<file path="src/rtl/xbus_pkg.sv">
// Shared constants for the external-bus master: FSM state encoding,
// wait-counter width and chip-select field helpers.
package xbus_pkg;

  // Bus-cycle sequencer states (registered encoding, 3 bits).
  localparam logic [2:0] IDLE   = 3'd0;
  localparam logic [2:0] ADDR   = 3'd1;
  localparam logic [2:0] SETUP  = 3'd2;
  localparam logic [2:0] STROBE = 3'd3;
  localparam logic [2:0] HOLD   = 3'd4;

  // Wait-state counter width; covers WAIT_CYC values 0..15.
  localparam int WAIT_CNT_W = 4;

  // Legal range of decoded top-address bits.
  localparam int CS_BITS_MIN = 1;
  localparam int CS_BITS_MAX = 4;

  // Number of chip-select lines produced from cs_bits address bits.
  function automatic int cs_lines(input int cs_bits);
    return 1 << cs_bits;
  endfunction

endpackage

</file>
<file path="src/rtl/xbus_cs_decode.sv">
// Registered active-low chip-select decoder (CS_BITS in, 2**CS_BITS out).
// Successor of the board's discrete 3-to-8 decoder; all lines idle high.
module xbus_cs_decode
  import xbus_pkg::*;
#(
  parameter int CS_BITS = 3
) (
  input  logic                    clk,
  input  logic                    rst,
  input  logic                    en,
  input  logic [CS_BITS-1:0]      sel,
  output logic [(2**CS_BITS)-1:0] cs_n
);

  // One line low while enabled; all lines high otherwise or in reset.
  always_ff @(posedge clk) begin
    if (rst || !en) begin
      cs_n <= '1;
    end else begin
      cs_n      <= '1;
      cs_n[sel] <= 1'b0;
    end
  end

endmodule

</file>
<file path="src/rtl/xbus_master.sv">
// External multiplexed address/data bus master sequencer.
// Runs one single-beat read or write per request: ADDR (ale), SETUP (cs,
// data drive or turnaround), STROBE (oe_n/we_n, WAIT_CYC+1 cycles), HOLD.
// All bus outputs are registered so the pins never glitch.
// Optional macro XBUS_READY_EN adds ext_ready, which stretches STROBE
// after the programmed wait states until the target signals ready.
//
// Request handshake: a request transfers on a rising edge where both
// req_valid and req_ready are high; req_ready is high only in IDLE and
// outside reset, and req_* are ignored at any other time. The response
// side has no back-pressure: rsp_valid is a single-cycle pulse.
module xbus_master
  import xbus_pkg::*;
#(
  parameter int ADDR_W   = 20,
  parameter int DATA_W   = 16,
  parameter int CS_BITS  = 3,
  parameter int WAIT_CYC = 2
) (
  input  logic                    clk,
  input  logic                    rst,
  input  logic                    req_valid,
  output logic                    req_ready,
  input  logic                    req_we,
  input  logic [ADDR_W-1:0]       req_addr,
  input  logic [DATA_W-1:0]       req_wdata,
  output logic                    rsp_valid,
  output logic [DATA_W-1:0]       rsp_rdata,
  output logic [ADDR_W-1:0]       bus_ad_o,
  output logic                    bus_ad_oe,
  input  logic [DATA_W-1:0]       bus_ad_i,
  output logic                    ale,
  output logic                    oe_n,
  output logic                    we_n,
  output logic [(2**CS_BITS)-1:0] cs_n,
`ifdef XBUS_READY_EN
  input  logic                    ext_ready,
`endif
  output logic [2:0]              state_dbg
);

  logic [2:0]            state;
  logic [2:0]            next_state;
  logic [WAIT_CNT_W-1:0] wait_cnt;
  logic [CS_BITS-1:0]    cs_sel_q;
  logic                  we_q;
  logic [DATA_W-1:0]     wdata_q;
  logic                  strobe_done;
  logic                  cs_en;

  assign req_ready = (state == IDLE) && !rst;
  assign state_dbg = state;

  // STROBE ends once the wait states are spent (and the target is ready).
`ifdef XBUS_READY_EN
  assign strobe_done = (wait_cnt == '0) && ext_ready;
`else
  assign strobe_done = (wait_cnt == '0);
`endif

  // Next-state sequencing of the bus cycle.
  always_comb begin
    next_state = state;
    case (state)
      IDLE:    if (req_valid) next_state = ADDR;
      ADDR:    next_state = SETUP;
      SETUP:   next_state = STROBE;
      STROBE:  if (strobe_done) next_state = HOLD;
      HOLD:    next_state = IDLE;
      default: next_state = IDLE;
    endcase
  end

  // Chip select is registered in the decoder, so enable it from the state
  // being entered: low from SETUP through HOLD.
  assign cs_en = !rst && ((next_state == SETUP) || (next_state == STROBE) ||
                          (next_state == HOLD));

  xbus_cs_decode #(
    .CS_BITS(CS_BITS)
  ) u_cs_decode (
    .clk (clk),
    .rst (rst),
    .en  (cs_en),
    .sel (cs_sel_q),
    .cs_n(cs_n)
  );

  // State register, request latch and registered bus strobes/data.
  always_ff @(posedge clk) begin
    if (rst) begin
      state     <= IDLE;
      wait_cnt  <= '0;
      cs_sel_q  <= '0;
      we_q      <= 1'b0;
      wdata_q   <= '0;
      rsp_valid <= 1'b0;
      rsp_rdata <= '0;
      bus_ad_o  <= '0;
      bus_ad_oe <= 1'b0;
      ale       <= 1'b0;
      oe_n      <= 1'b1;
      we_n      <= 1'b1;
    end else begin
      state     <= next_state;
      rsp_valid <= 1'b0;
      case (state)
        IDLE: begin
          if (req_valid) begin
            cs_sel_q  <= req_addr[ADDR_W-1 -: CS_BITS];
            we_q      <= req_we;
            wdata_q   <= req_wdata;
            ale       <= 1'b1;
            bus_ad_o  <= req_addr;
            bus_ad_oe <= 1'b1;
          end
        end
        ADDR: begin
          ale <= 1'b0;
          if (we_q) begin
            bus_ad_o[DATA_W-1:0] <= wdata_q;
            bus_ad_oe            <= 1'b1;
          end else begin
            // Release the data pins so the target can drive them.
            bus_ad_oe <= 1'b0;
          end
        end
        SETUP: begin
          wait_cnt <= WAIT_CNT_W'(WAIT_CYC);
          oe_n     <= we_q;
          we_n     <= !we_q;
        end
        STROBE: begin
          if (strobe_done) begin
            oe_n      <= 1'b1;
            we_n      <= 1'b1;
            rsp_valid <= 1'b1;
            if (!we_q) rsp_rdata <= bus_ad_i;
          end else if (wait_cnt != '0) begin
            wait_cnt <= wait_cnt - 1'b1;
          end
        end
        HOLD: begin
          bus_ad_oe <= 1'b0;
        end
        default: begin
        end
      endcase
    end
  end

endmodule

</file>
<file path="config.mk">
export PLATFORM = asap7
export DESIGN_NAME = xbus_master
export DESIGN_NICKNAME = d
export VERILOG_FILES = /design/src/rtl/xbus_pkg.sv /design/src/rtl/xbus_cs_decode.sv /design/src/rtl/xbus_master.sv
export SDC_FILE = /design/constraint.sdc
export NUM_CORES = 1
export LEC_CHECK = 0
export BUFFER_PORTS_ARGS = -buffer_cell BUFx4_ASAP7_75t_R
export CELL_PAD_IN_SITES_DETAIL_PLACEMENT = 0
export CELL_PAD_IN_SITES_GLOBAL_PLACEMENT = 2
export CORE_MARGIN = 0.5
export CORE_UTILIZATION = 35
export CORNER = TC
export DETAILED_ROUTE_END_ITERATION = 10
export HOLD_SLACK_MARGIN = 15.0
export PLACE_DENSITY_LB_ADDON = 0.15
export SLEW_MARGIN = 20
export SYNTH_ARGS = -nofsm -noshare
export SYNTH_HDL_FRONTEND = slang
export SYNTH_SLANG_ARGS = --single-unit
</file>
<file path="constraint.sdc">
# times in ps, capacitances in fF
create_clock -name clk -period 670 [get_ports clk]
set_clock_uncertainty 20 [all_clocks]
set_input_delay 134 -clock clk [delete_from_list [all_inputs] [get_ports clk]]
set_output_delay 134 -clock clk [all_outputs]
set_load 10 [all_outputs]
</file>
==> results summary, run 1 <==
For this run, design rule violations remaining after detail routing come to 0. Clock latency on the worst-skew pair, taken at its later pin, is approximately 64 ps. Of the available clock period, the critical path in the final layout requires 63.0%. The origin of the worst min-delay path is bus_ad_o[0]$_SDFFE_PP0P_. The minimum hold slack came out at ~38 ps.

Summing the sequential cell areas from Yosys gives 44.5% of the chip area. Summed over all cells, the static leakage comes to 59.6 nW. Summed over all instances, the cell type with the most area after synthesis is DFFHQNx1_ASAP7_75t_R. The number of buffers added on ports came out at 108. The flow ran to the end, and the final reports show no timing, DRC or antenna violations. The routed wire length per instance is 1.63 um. The clock drives 73 sinks. For the worst setup path, the data required time is 516 ps. The signal arrival time at the worst endpoint is 268 ps. The cell at the root of the clock tree is BUFx4_ASAP7_75t_R. The number of hold-repair buffers added at the cts stage came out at 0. The count of different cell masters after synthesis is 25.

The placeable core region came out at 135 um^2. The largest net degree at the start of global routing came out at 43. The average instance area after synthesis is 0.129 um^2. After clock tree synthesis, the clock-pin slew on the worst setup and hold paths is about 25 ps. The max-slew violation total from the final report came out at 0.

For this run, the number of Yosys warnings is 1. The total die area came out at 161 um^2. The most critical setup path has its startpoint at rst.

Cells fill 45.9% of the core in the end. The critical path in this run is classified as input pin to primary output. Once detail routing completed, the nets flagged for antenna violations numbered 0. The synthesized flop and latch total came out at 73. TritonCTS built the clock tree.

The number of vias per cell is 6.07. The post-layout worst setup margin is 248 ps. The vertical die dimension came out at around 13 um. The slew at the pin closest to its max-slew limit is 165 ps. In this run, the number of DRC markers left after iteration 0 of detailed routing was around 60.

The overall global routing resource usage is 7.19%. The number of primary I/O pins came out at 109. The kind of start point of the critical path is an input pin. The area of the mapped netlist is 47.8 um^2.

Summed over its instances, the top area cell type makes up 44.5% of the synthesized netlist area. The via count of the first global-routing pass is between 3000 and 4000. The final period demand of the worst path came out at 422 ps. The H-tree was split into 3 levels. The global route total overflow is 0. The hold violation total from the final report came out at 0. Among all flip-flop cells after synthesis, the most frequent one is DFFHQNx1_ASAP7_75t_R. The count of endpoints failing setup in the final report came out at 0. The first TritonRoute pass finished after 2 iterations. Power comes to 0.397 mW.

The CTS buffer count is 9. The x dimension of the die came out at 12.7 um. In this run the worst hold path is classified as flip-flop to flip-flop. The net count reported at finish is around 520. The clock passes through at most 2 buffers. The type of element capturing the critical path is a primary output. By area the synthesized netlist is led by DFFHQNx1_ASAP7_75t_R 45%, OA211x2_ASAP7_75t_R 10%, INVx1_ASAP7_75t_R 6.7%. Power spread over the standard cell area amounts to between 6000 and 7000 nW/um^2.

The commonest cells after synthesis are 73 x DFFHQNx1_ASAP7_75t_R, 73 x INVx1_ASAP7_75t_R, 41 x OA211x2_ASAP7_75t_R, 29 x NAND2x1_ASAP7_75t_R, 27 x OR3x1_ASAP7_75t_R. The largest driver fanout on the critical path came out at 24. The worst slack after detailed placement is 244 ps. The starting density of the core is a little over a third.

The final-layout setup total negative slack came out at 0 ps. The total number of placement rows came out at 43. The detailed-placement wirelength estimate is 634 um. The relative slew slack came out at 48.4%. The overall via count from detail_route came out at 3389. The post-CTS setup repair buffer count is 0. VDD sags by at most 1950 uV. The share of final-layout standard cells stronger than drive strength 1 is 45.8%. The achievable clock frequency came out at 2.37 GHz. The instance count of the mapped netlist came out at 372. The first global-routing pass estimated 1.48 mm of wire. The post-synthesis net count came out at 428. The number of gates resized after CTS came out at 0.

The number of violations of the max-capacitance limit came out at 0. Setup repair after global routing left no endpoint under its margin. The congestion estimate from routability-driven global placement came to approximately 0.5. The startpoint identified for the worst register-to-register timing path is state_dbg[2]$_SDFF_PP0_. The fraction of registers with async set/reset came out at 0%. The relative area change from synthesis to final layout came out at 29.2%.

Summed over all layers, the routed wires come to 909 um. The number of antenna repair diodes came out at 0.
-- critical path, cell delays in order --
cell and delay [ps]:
BUFx4_ASAP7_75t_R 40, INVx1_ASAP7_75t_R 23, AND4x1_ASAP7_75t_R 32, BUFx4_ASAP7_75t_R 36
-- flip-flops by register name, indices dropped and copies added, names as in the netlist --
signal	count
ale	1
bus_ad_oe	1
we_n	1
wait_cnt	4
wdata_q	16
rsp_rdata	16
bus_ad_o	20
we_q	1
oe_n	1
state_dbg	3
u_cs_decode.cs_n	8
rsp_valid	1
-- final cells by class --
type	count	area (um^2)
fill	741	73.0
timing repair buffer	111	11.3
clock buffer	12	2.23
clock inverter	4	0.408
inverter	75	3.31
multi-input combinational	197	20.8
sequential	73	21.3
tap	86	2.51
-- metrics by stage --
step	area [um^2]	std cells
after floorplan	47.8	372
after global placement	59.2	542
after detailed placement	59.2	542
after CTS	61.8	558
after global routing	61.8	558
final	61.8	558
-- cell families after synthesis --
family	share of synthesized area, %
AOI/OAI and AO/OA	23.2
buffers and inverters	12.0
DFF	44.5
and+or+nand+nor	20.2
-- worst paths after layout --
| kind | end | slack (ps) | cells past startpoint |
|---|---|---|---|
| worst min-delay path | bus_ad_o[0]$_SDFFE_PP0P_ | 38 | 1 |
| worst max-delay path | req_ready | 248 | 4 |
| worst max register to register | bus_ad_o[18]$_SDFFE_PP0P_ | 293 | 5 |
| worst min register to register | bus_ad_o[0]$_SDFFE_PP0P_ | 38 | 1 |
-- cell usage in the layout, fill, tap and decap left out, types with 2 or more instances in the layout --
master and instances:
BUFx4_ASAP7_75t_R 117, INVx1_ASAP7_75t_R 73, DFFHQNx1_ASAP7_75t_R 73, OA211x2_ASAP7_75t_R 41, NAND2x1_ASAP7_75t_R 29, OR3x1_ASAP7_75t_R 27
NOR2x1_ASAP7_75t_R 20, OA21x2_ASAP7_75t_R 20, AND2x2_ASAP7_75t_R 17, AOI211x1_ASAP7_75t_R 16, AO21x1_ASAP7_75t_R 7, AOI21x1_ASAP7_75t_R 4
OR2x2_ASAP7_75t_R 3, BUFx24_ASAP7_75t_R 3, BUFx3_ASAP7_75t_R 3, INVx2_ASAP7_75t_R 2, AND4x1_ASAP7_75t_R 2, OR4x1_ASAP7_75t_R 2
AND4x2_ASAP7_75t_R 2, OAI21x1_ASAP7_75t_R 2, INVx6_ASAP7_75t_R 2
-- per-layer routing --
layer | routed length, um | track usage [%] | share of wire (%) | vias to the layer above
M2 | 379 | 15.6 | 42 | 1729
M5 | 46 | 3.39 | 5.1 | 0
M6 | 0 | 0 | 0 | 0
M4 | 57 | 2.42 | 6.3 | 75
M3 | 426 | 13.9 | 47 | 183
M7 | 0 | 0 | 0 | -
M1 | - | - | - | 1402
-- power breakdown --
group	internal (mW)	leakage [nW]	switching, mW	total [mW]
Clock	0.0722	3.73	0.0523	0.125
Sequential	0.149	16.2	0.0101	0.159
Combinational	0.0450	39.6	0.0682	0.113
No activity file was read; power rests on OpenSTA's default activity.
==> run 2: changes to the inputs <==
- CORE_UTILIZATION: 35 -> 33
- clock period: 670 -> 426 ps (I/O delays scaled with it)
==> results summary, run 2 (synthesized netlist as in run 1, its figures left out) <==
The x dimension of the die came to 13.0 um (+2.8%). The detailed-placement wirelength estimate is 641 um (+1.0%). The count of endpoints failing setup in the final report is 0 (unchanged).

The relative area change from synthesis to final layout came out at 27.0%. The global-route M2 utilization came to 16.7% (+1.1 points). The number of buffers added on ports was 108 (unchanged). The clock share of power is 21.6% (-9.8 points). The routed wire length per instance is 1.73 um (+5.9%).

bus_ad_o holds more flip-flops than any other register. The overall power came out at 0.547 mW (+38%). The first-pass iteration count of the detailed router came out at 3 (+1). The largest registers in the layout are bus_ad_o (20), rsp_rdata (16), wdata_q (16). The clock latency reported for the late side of the worst-skew pair is 62 ps (-2 ps).

The final period demand of the worst path is 351 ps. The wire length of the first global-routing pass came out at 1.54 mm (+4.5%). The slew at the pin closest to its max-slew limit is 164 ps (-0.793 ps). The number of levels in the clock H-tree came out at 3 (unchanged). The count of routing violations after the opening detailed-route iteration is 56 (-5.1%). The fraction of power consumed by sequential logic came out at 45.8% (+5.8 points). The placed cell area came out at 59.3 um^2 (+0.25%). The number of fill cells is 756 (+2.0%). The overall global routing resource usage is 7.35% (+0.16 points). The signal arrival time at the worst endpoint came out at 246 ps (-22 ps).

Setup repair after global routing left no endpoint under its margin. The delay of the slowest cell on the worst path is 56 ps (+16 ps). The number of flip-flops in the largest register is 20 (unchanged). The worst hold path belongs to the class flip-flop to flip-flop.

The placer's final routability congestion estimate came to 0.502 (+0.54%). The number of primary I/O pins is 109 (unchanged). The max-slew violation total from the final report is 0 (unchanged).

The post-layout instance area came out at 60.7 um^2 (-1.8%). The number of antenna repair diodes is 0 (unchanged). On the critical path, the stage with the largest delay is an instance of DFFHQNx1_ASAP7_75t_R.

The total die area is 170 um^2 (+5.6%). The number of vias per cell is 5.99 (-1.4%). STA classifies the critical path startpoint as a flip-flop. The count of antenna-violating nets left after detailed routing is 0 (unchanged). The static leakage is 57.6 nW (-3.3%). The vertical die dimension came to 13.0 um (+2.8%). The power share of the combinational group is 32.6% (+4.0 points). The required arrival time at the worst endpoint is 321 ps (-195 ps).

Leaving out fill and tap cells, the most frequent cells in the layout are 117 x BUFx4_ASAP7_75t_R, 73 x INVx1_ASAP7_75t_R, 73 x DFFHQNx1_ASAP7_75t_R. STA classifies the critical path endpoint as a primary output. The number of violations of the max-capacitance limit is 0 (unchanged).

The flow ran to the end, and the final reports show no timing, DRC or antenna violations. The net count reported at finish was 524 (+0.19%). The share of final-layout standard cells stronger than drive strength 1 came to 45.8% (unchanged). The share of the clock period used by the worst path after layout is 82.4%.

The final-layout setup total negative slack came out at 0 ps (unchanged). The largest driver fanout on the critical path came to 28 (+17%). The deepest clock path buffer count is 2 (unchanged). The via count of the first global-routing pass is 3355 (-0.060%). The power density over the cells came out at 9010 nW/um^2 (+40%). The placeable core region came to 142 um^2 (+5.7%). The relative slew slack came out at 48.6% (+0.25 points).

The number of sinks handled by clock tree synthesis came out at 73 (unchanged). The net switching component of the power is 0.188 mW (+44%). The global route total overflow was 0 (unchanged).

The cell internal power dissipation came out at 0.359 mW (+35%). The post-CTS setup repair buffer count came to 0 (unchanged). The tree is rooted in a BUFx4_ASAP7_75t_R. The number of design rule violations left after detail routing came to 0 (unchanged).

The number of gates resized after CTS came out at 0 (unchanged). The achievable clock frequency came out at approximately 2.8 GHz. The startpoint-to-endpoint class of the critical path is flip-flop to primary output.

TritonCTS built the clock tree. The global routing stage identified its most utilized layer as M2. The startpoint identified for the worst hold timing path is bus_ad_o[8]$_SDFFE_PP0P_. The worst ir drop on vdd is 1800 uV (-7.7%).

The starting density of the core is 33.6% (-1.9 points). The largest net degree at the start of global routing was 45 (+4.7%). The M3 usage in global routing is 13.0% (-0.82 points). The total number of placement rows is 44 (+2.3%).

Traced cell by cell, the critical path runs through BUFx3, AND4x1, BUFx4. The number of hold-repair buffers added at the cts stage came out at 0 (unchanged). The library cell used most frequently in the layout, excluding fill and tap cells, is BUFx4_ASAP7_75t_R. The fraction of M4 tracks used by global routing was 3.12% (+0.70 points).

The hold violation total from the final report is 0 (unchanged). The switching power share of the total is 34.3% (+1.4 points). The clock-pin slew of the registers on the worst-case setup and hold paths came out at 22 ps (-3 ps). In this run the critical register-to-register path is launched from wait_cnt[0]$_SDFFE_PP0P_. The final wirelength came out at 966 um (+6.3%).

The overall via count from detail_route came to 3355 (-1.0%). The CTS buffer count came to 9 (unchanged). The beginning of the critical path is state_dbg[0]$_SDFF_PP0_.
run 2: final timing paths:
check	end	slack, ps	depth (start not counted)
setup / recovery	req_ready	75	3
hold / removal	bus_ad_o[8]$_SDFFE_PP0P_	38	1
setup reg to reg	rsp_rdata[7]$_SDFFE_PP0P_	78	5
hold reg to reg	bus_ad_o[8]$_SDFFE_PP0P_	38	1
run 2: critical path: cells and delay by family, from the launching register on:
family | cells | cell delay [ps]
flops | 1 | 56
buf+inv | 2 | 83
simple gates | 1 | 42
run 2: power groups by stage:
stage	clock, mW	sequential (mW)	combinational (mW)
after global routing	0.129	0.252	0.187
after detailed placement	0	0.259	0.180
final	0.118	0.250	0.178
after floorplan	0	0.255	0.140
after CTS	0.122	0.250	0.180
after global placement	0	0.259	0.179
run 2: layout make-up:
type                    count  area (um^2)  area share, %
flip-flops and latches     73         21.3           35.1
multi-input cells         197         20.8           34.2
repair buffers            112         11.4           18.7
inverters                  75         3.31           5.45
well taps                  88         2.57           4.23
clock buffers              15         1.40           2.31
run 2: through the flow:
step | util, % | hold slack [ps] | std cells | setup slack [ps]
after floorplan | - | 36.4 | 372 | 112
after global placement | 41.6 | 38.1 | 545 | 66.4
after detailed placement | 41.6 | 38.2 | 545 | 63.7
after CTS | 42.6 | 37.2 | 560 | 69.4
after global routing | 42.6 | 34.3 | 560 | 61.5
final | 42.6 | 38.3 | 560 | 75.1
run 2: layer usage:
metal / part of all wire, % / up-vias / wire [um]
M1: - / 1403 / -
M2: 42 / 1712 / 405
M3: 44 / 175 / 421
M4: 9.6 / 65 / 93
M5: 4.6 / 0 / 44
M6: 0 / 0 / 0
M7: 0 / - / 0
==> run 3: changes to the inputs <==
- clock period: 426 -> 360 ps (I/O delays scaled with it)
==> results summary, run 3 (synthesized netlist as in run 1, its figures left out) <==
The final period demand of the worst path is 325 ps. The deepest clock path buffer count came out at 2 (unchanged). The power density over the cells is 11100 nW/um^2 (+23%). The starting density of the core came out at 33.6% (unchanged). The type of the most critical hold path is input pin to flip-flop. The vertical die dimension is 13.0 um (unchanged). The hold violation total from the final report is 0 (unchanged). The wire length of the first global-routing pass is 1.52 mm (-1.4%). The power share of the combinational group came out at 31.3% (-1.3 points). The count of endpoints failing setup in the final report is 0 (unchanged). The number of design rule violations left after detail routing is 0 (unchanged). The clock latency reported for the late side of the worst-skew pair is 63 ps (about the same). The number of levels in the clock H-tree came out at 3 (unchanged). From synthesis to final layout, the design area changed by 28.8%. The slowest stage cell on the critical path is DFFHQNx1_ASAP7_75t_R. The slack of the worst reg-to-reg path came to 65 ps (-13 ps).

The number of sinks handled by clock tree synthesis came out at 73 (unchanged). The top register by number of flip-flops is bus_ad_o. The clock share of power was 25.4% (+3.8 points). The required arrival time at the worst endpoint is 268 ps (-53 ps). The type of element capturing the critical path is a primary output. The most common library cell in the layout ignoring fill and taps is BUFx4_ASAP7_75t_R. The overall global routing resource usage came out at 7.24% (-0.10 points). The cell at the root of the clock tree is BUFx4_ASAP7_75t_R. The number of buffers added on ports was 108 (unchanged). The number of gates resized after CTS came out at 0 (unchanged). The x dimension of the die is 13.0 um (unchanged). The static leakage is 59.2 nW (+2.8%). The origin of the worst min-delay path is req_wdata[11]. The placer's final routability congestion estimate came out at 0.507 (+0.90%).

The beginning of the critical path is state_dbg[2]$_SDFF_PP0_. The slew at the pin closest to its max-slew limit is 162 ps (-2.30 ps). The cell internal power dissipation was 0.454 mW (+26%). The placed cell area is 59.7 um^2 (+0.74%).

The number of violations of the max-capacitance limit is 0 (unchanged). The routed wire length per instance is 1.70 um (-1.6%). The largest registers in the layout are bus_ad_o (20), rsp_rdata (16), wdata_q (16). For this run, the top clock speed supported by timing is 3.08 GHz.

The placeable core region came to 142 um^2 (unchanged). The post-layout instance area came out at 61.6 um^2 (+1.5%). The number of hold-repair buffers added at the cts stage is 0 (unchanged). The number of antenna repair diodes came to 0 (unchanged).

The worst ir drop on vdd is 2290 uV (+27%). The fraction of power consumed by sequential logic came out at 43.4% (-2.4 points). The number of vias per cell is 6.06 (+1.2%). The total number of placement rows came to 44 (unchanged). The reg-to-reg critical path startpoint is state_dbg[2]$_SDFF_PP0_. The count of antenna-violating nets left after detailed routing is 0 (unchanged). The first-pass iteration count of the detailed router came out at 3 (unchanged). The clock-pin slew of the registers on the worst-case setup and hold paths is 24 ps (+2 ps). In the layout the commonest cells are 117 x BUFx4_ASAP7_75t_R, 73 x INVx1_ASAP7_75t_R, 73 x DFFHQNx1_ASAP7_75t_R. The count of routing violations after the opening detailed-route iteration is 81 (+45%). The final wirelength came out at 957 um (-0.93%). The run finished with clean final reports. The largest driver fanout on the critical path came out at 10 (-64%). The largest net degree at the start of global routing came out at 45 (unchanged). The total die area came out at 170 um^2 (unchanged). By startpoint and endpoint, the worst setup path is classified as flip-flop to primary output. The max-slew violation total from the final report was 0 (unchanged). The detailed-placement wirelength estimate is 653 um (+1.9%). The worst setup path is launched from a flip-flop. The number of primary I/O pins is 109 (unchanged). The share of final-layout standard cells stronger than drive strength 1 came out at 46.2% (+0.46 points). The via count of the first global-routing pass came out at 3322 (-0.98%). Traced cell by cell, the critical path runs through AND4x1, BUFx4.

The delay of the slowest cell on the worst path is 92 ps (+36 ps). The global route total overflow came to 0 (unchanged). The number of flip-flops in the largest register is 20 (unchanged). The final-layout setup total negative slack is 0 ps (unchanged). TritonCTS built the clock tree.

The post-CTS setup repair buffer count is 0 (unchanged). The signal arrival time at the worst endpoint came out at 233 ps (-13 ps). The share of the clock period used by the worst path after layout is between 90% and 100%. The switching power share of the total came out at 33.4% (-0.90 points). The overall power is 0.682 mW (+25%). The net count reported at finish is 527 (+0.57%). The number of fill cells came to 734 (-2.9%).

The overall via count from detail_route came out at 3420 (+1.9%). Setup repair after global routing left no endpoint under its margin. The relative slew slack was 49.3% (+0.72 points). The CTS buffer count was 9 (unchanged).

The net switching component of the power was 0.228 mW (+21%).
## run 3: cell types whose count changed in the layout (fill, tap and decap cells not counted)
cell	delta
BUFx10_ASAP7_75t_R	+2
BUFx2_ASAP7_75t_R	-4
BUFx4f_ASAP7_75t_R	+3
BUFx6f_ASAP7_75t_R	+3
## run 3: final timing paths
check | endpoint | cells after the start
worst min register to register | bus_ad_o[2]$_SDFFE_PP0P_ | 1
worst max-delay path | req_ready | 2
worst max register to register | wdata_q[5]$_SDFFE_PP0P_ | 5
worst min-delay path | wdata_q[11]$_SDFFE_PP0P_ | 2
## run 3: power by group through the flow
stage               clock (mW)  combinational, mW  sequential, mW
floorplan                    0              0.166           0.302
global placement             0              0.215           0.306
detailed placement           0              0.215           0.306
CTS                      0.178              0.215           0.296
global route             0.185              0.223           0.298
finish                   0.173              0.213           0.296
## run 3: worst max-delay path: cells and delay by family (launching register included)
family / cells / cell delay [ps]
buf+inv: 1 / 36
flops: 1 / 92
simple gates: 1 / 42
## run 3: area by class of cell
type	instances	area, um^2	share of cell area [%]
inverters	75	3.31	5.37
well taps	88	2.57	4.16
clock buffers	16	1.87	3.03
repair buffers	115	11.8	19.2
multi-input cells	197	20.8	33.7
flip-flops and latches	73	21.3	34.5
## run 3: metal layers
layer	vias to the layer above	global-route usage, %	share of wire, %	wire length [um]
M1	1410	-	-	-
M5	0	3.30	4.3	41
M3	170	13.2	44	424
M4	65	3.05	8.7	83
M7	-	0	0	0
M2	1775	16.1	43	407
M6	0	0	0	0
## run 3: per-stage QoR
step | instances | setup WS [ps] | hold slack [ps] | util [%]
floorplan | 372 | 62.3 | 36.4 | -
global route | 564 | 23.8 | 19.7 | 43.3
detailed placement | 548 | 68.4 | 37.9 | 42.0
CTS | 564 | 30.4 | 22.8 | 43.3
global placement | 548 | 65.2 | 38.5 | 42.0
finish | 564 | 35.0 | 25.3 | 43.3
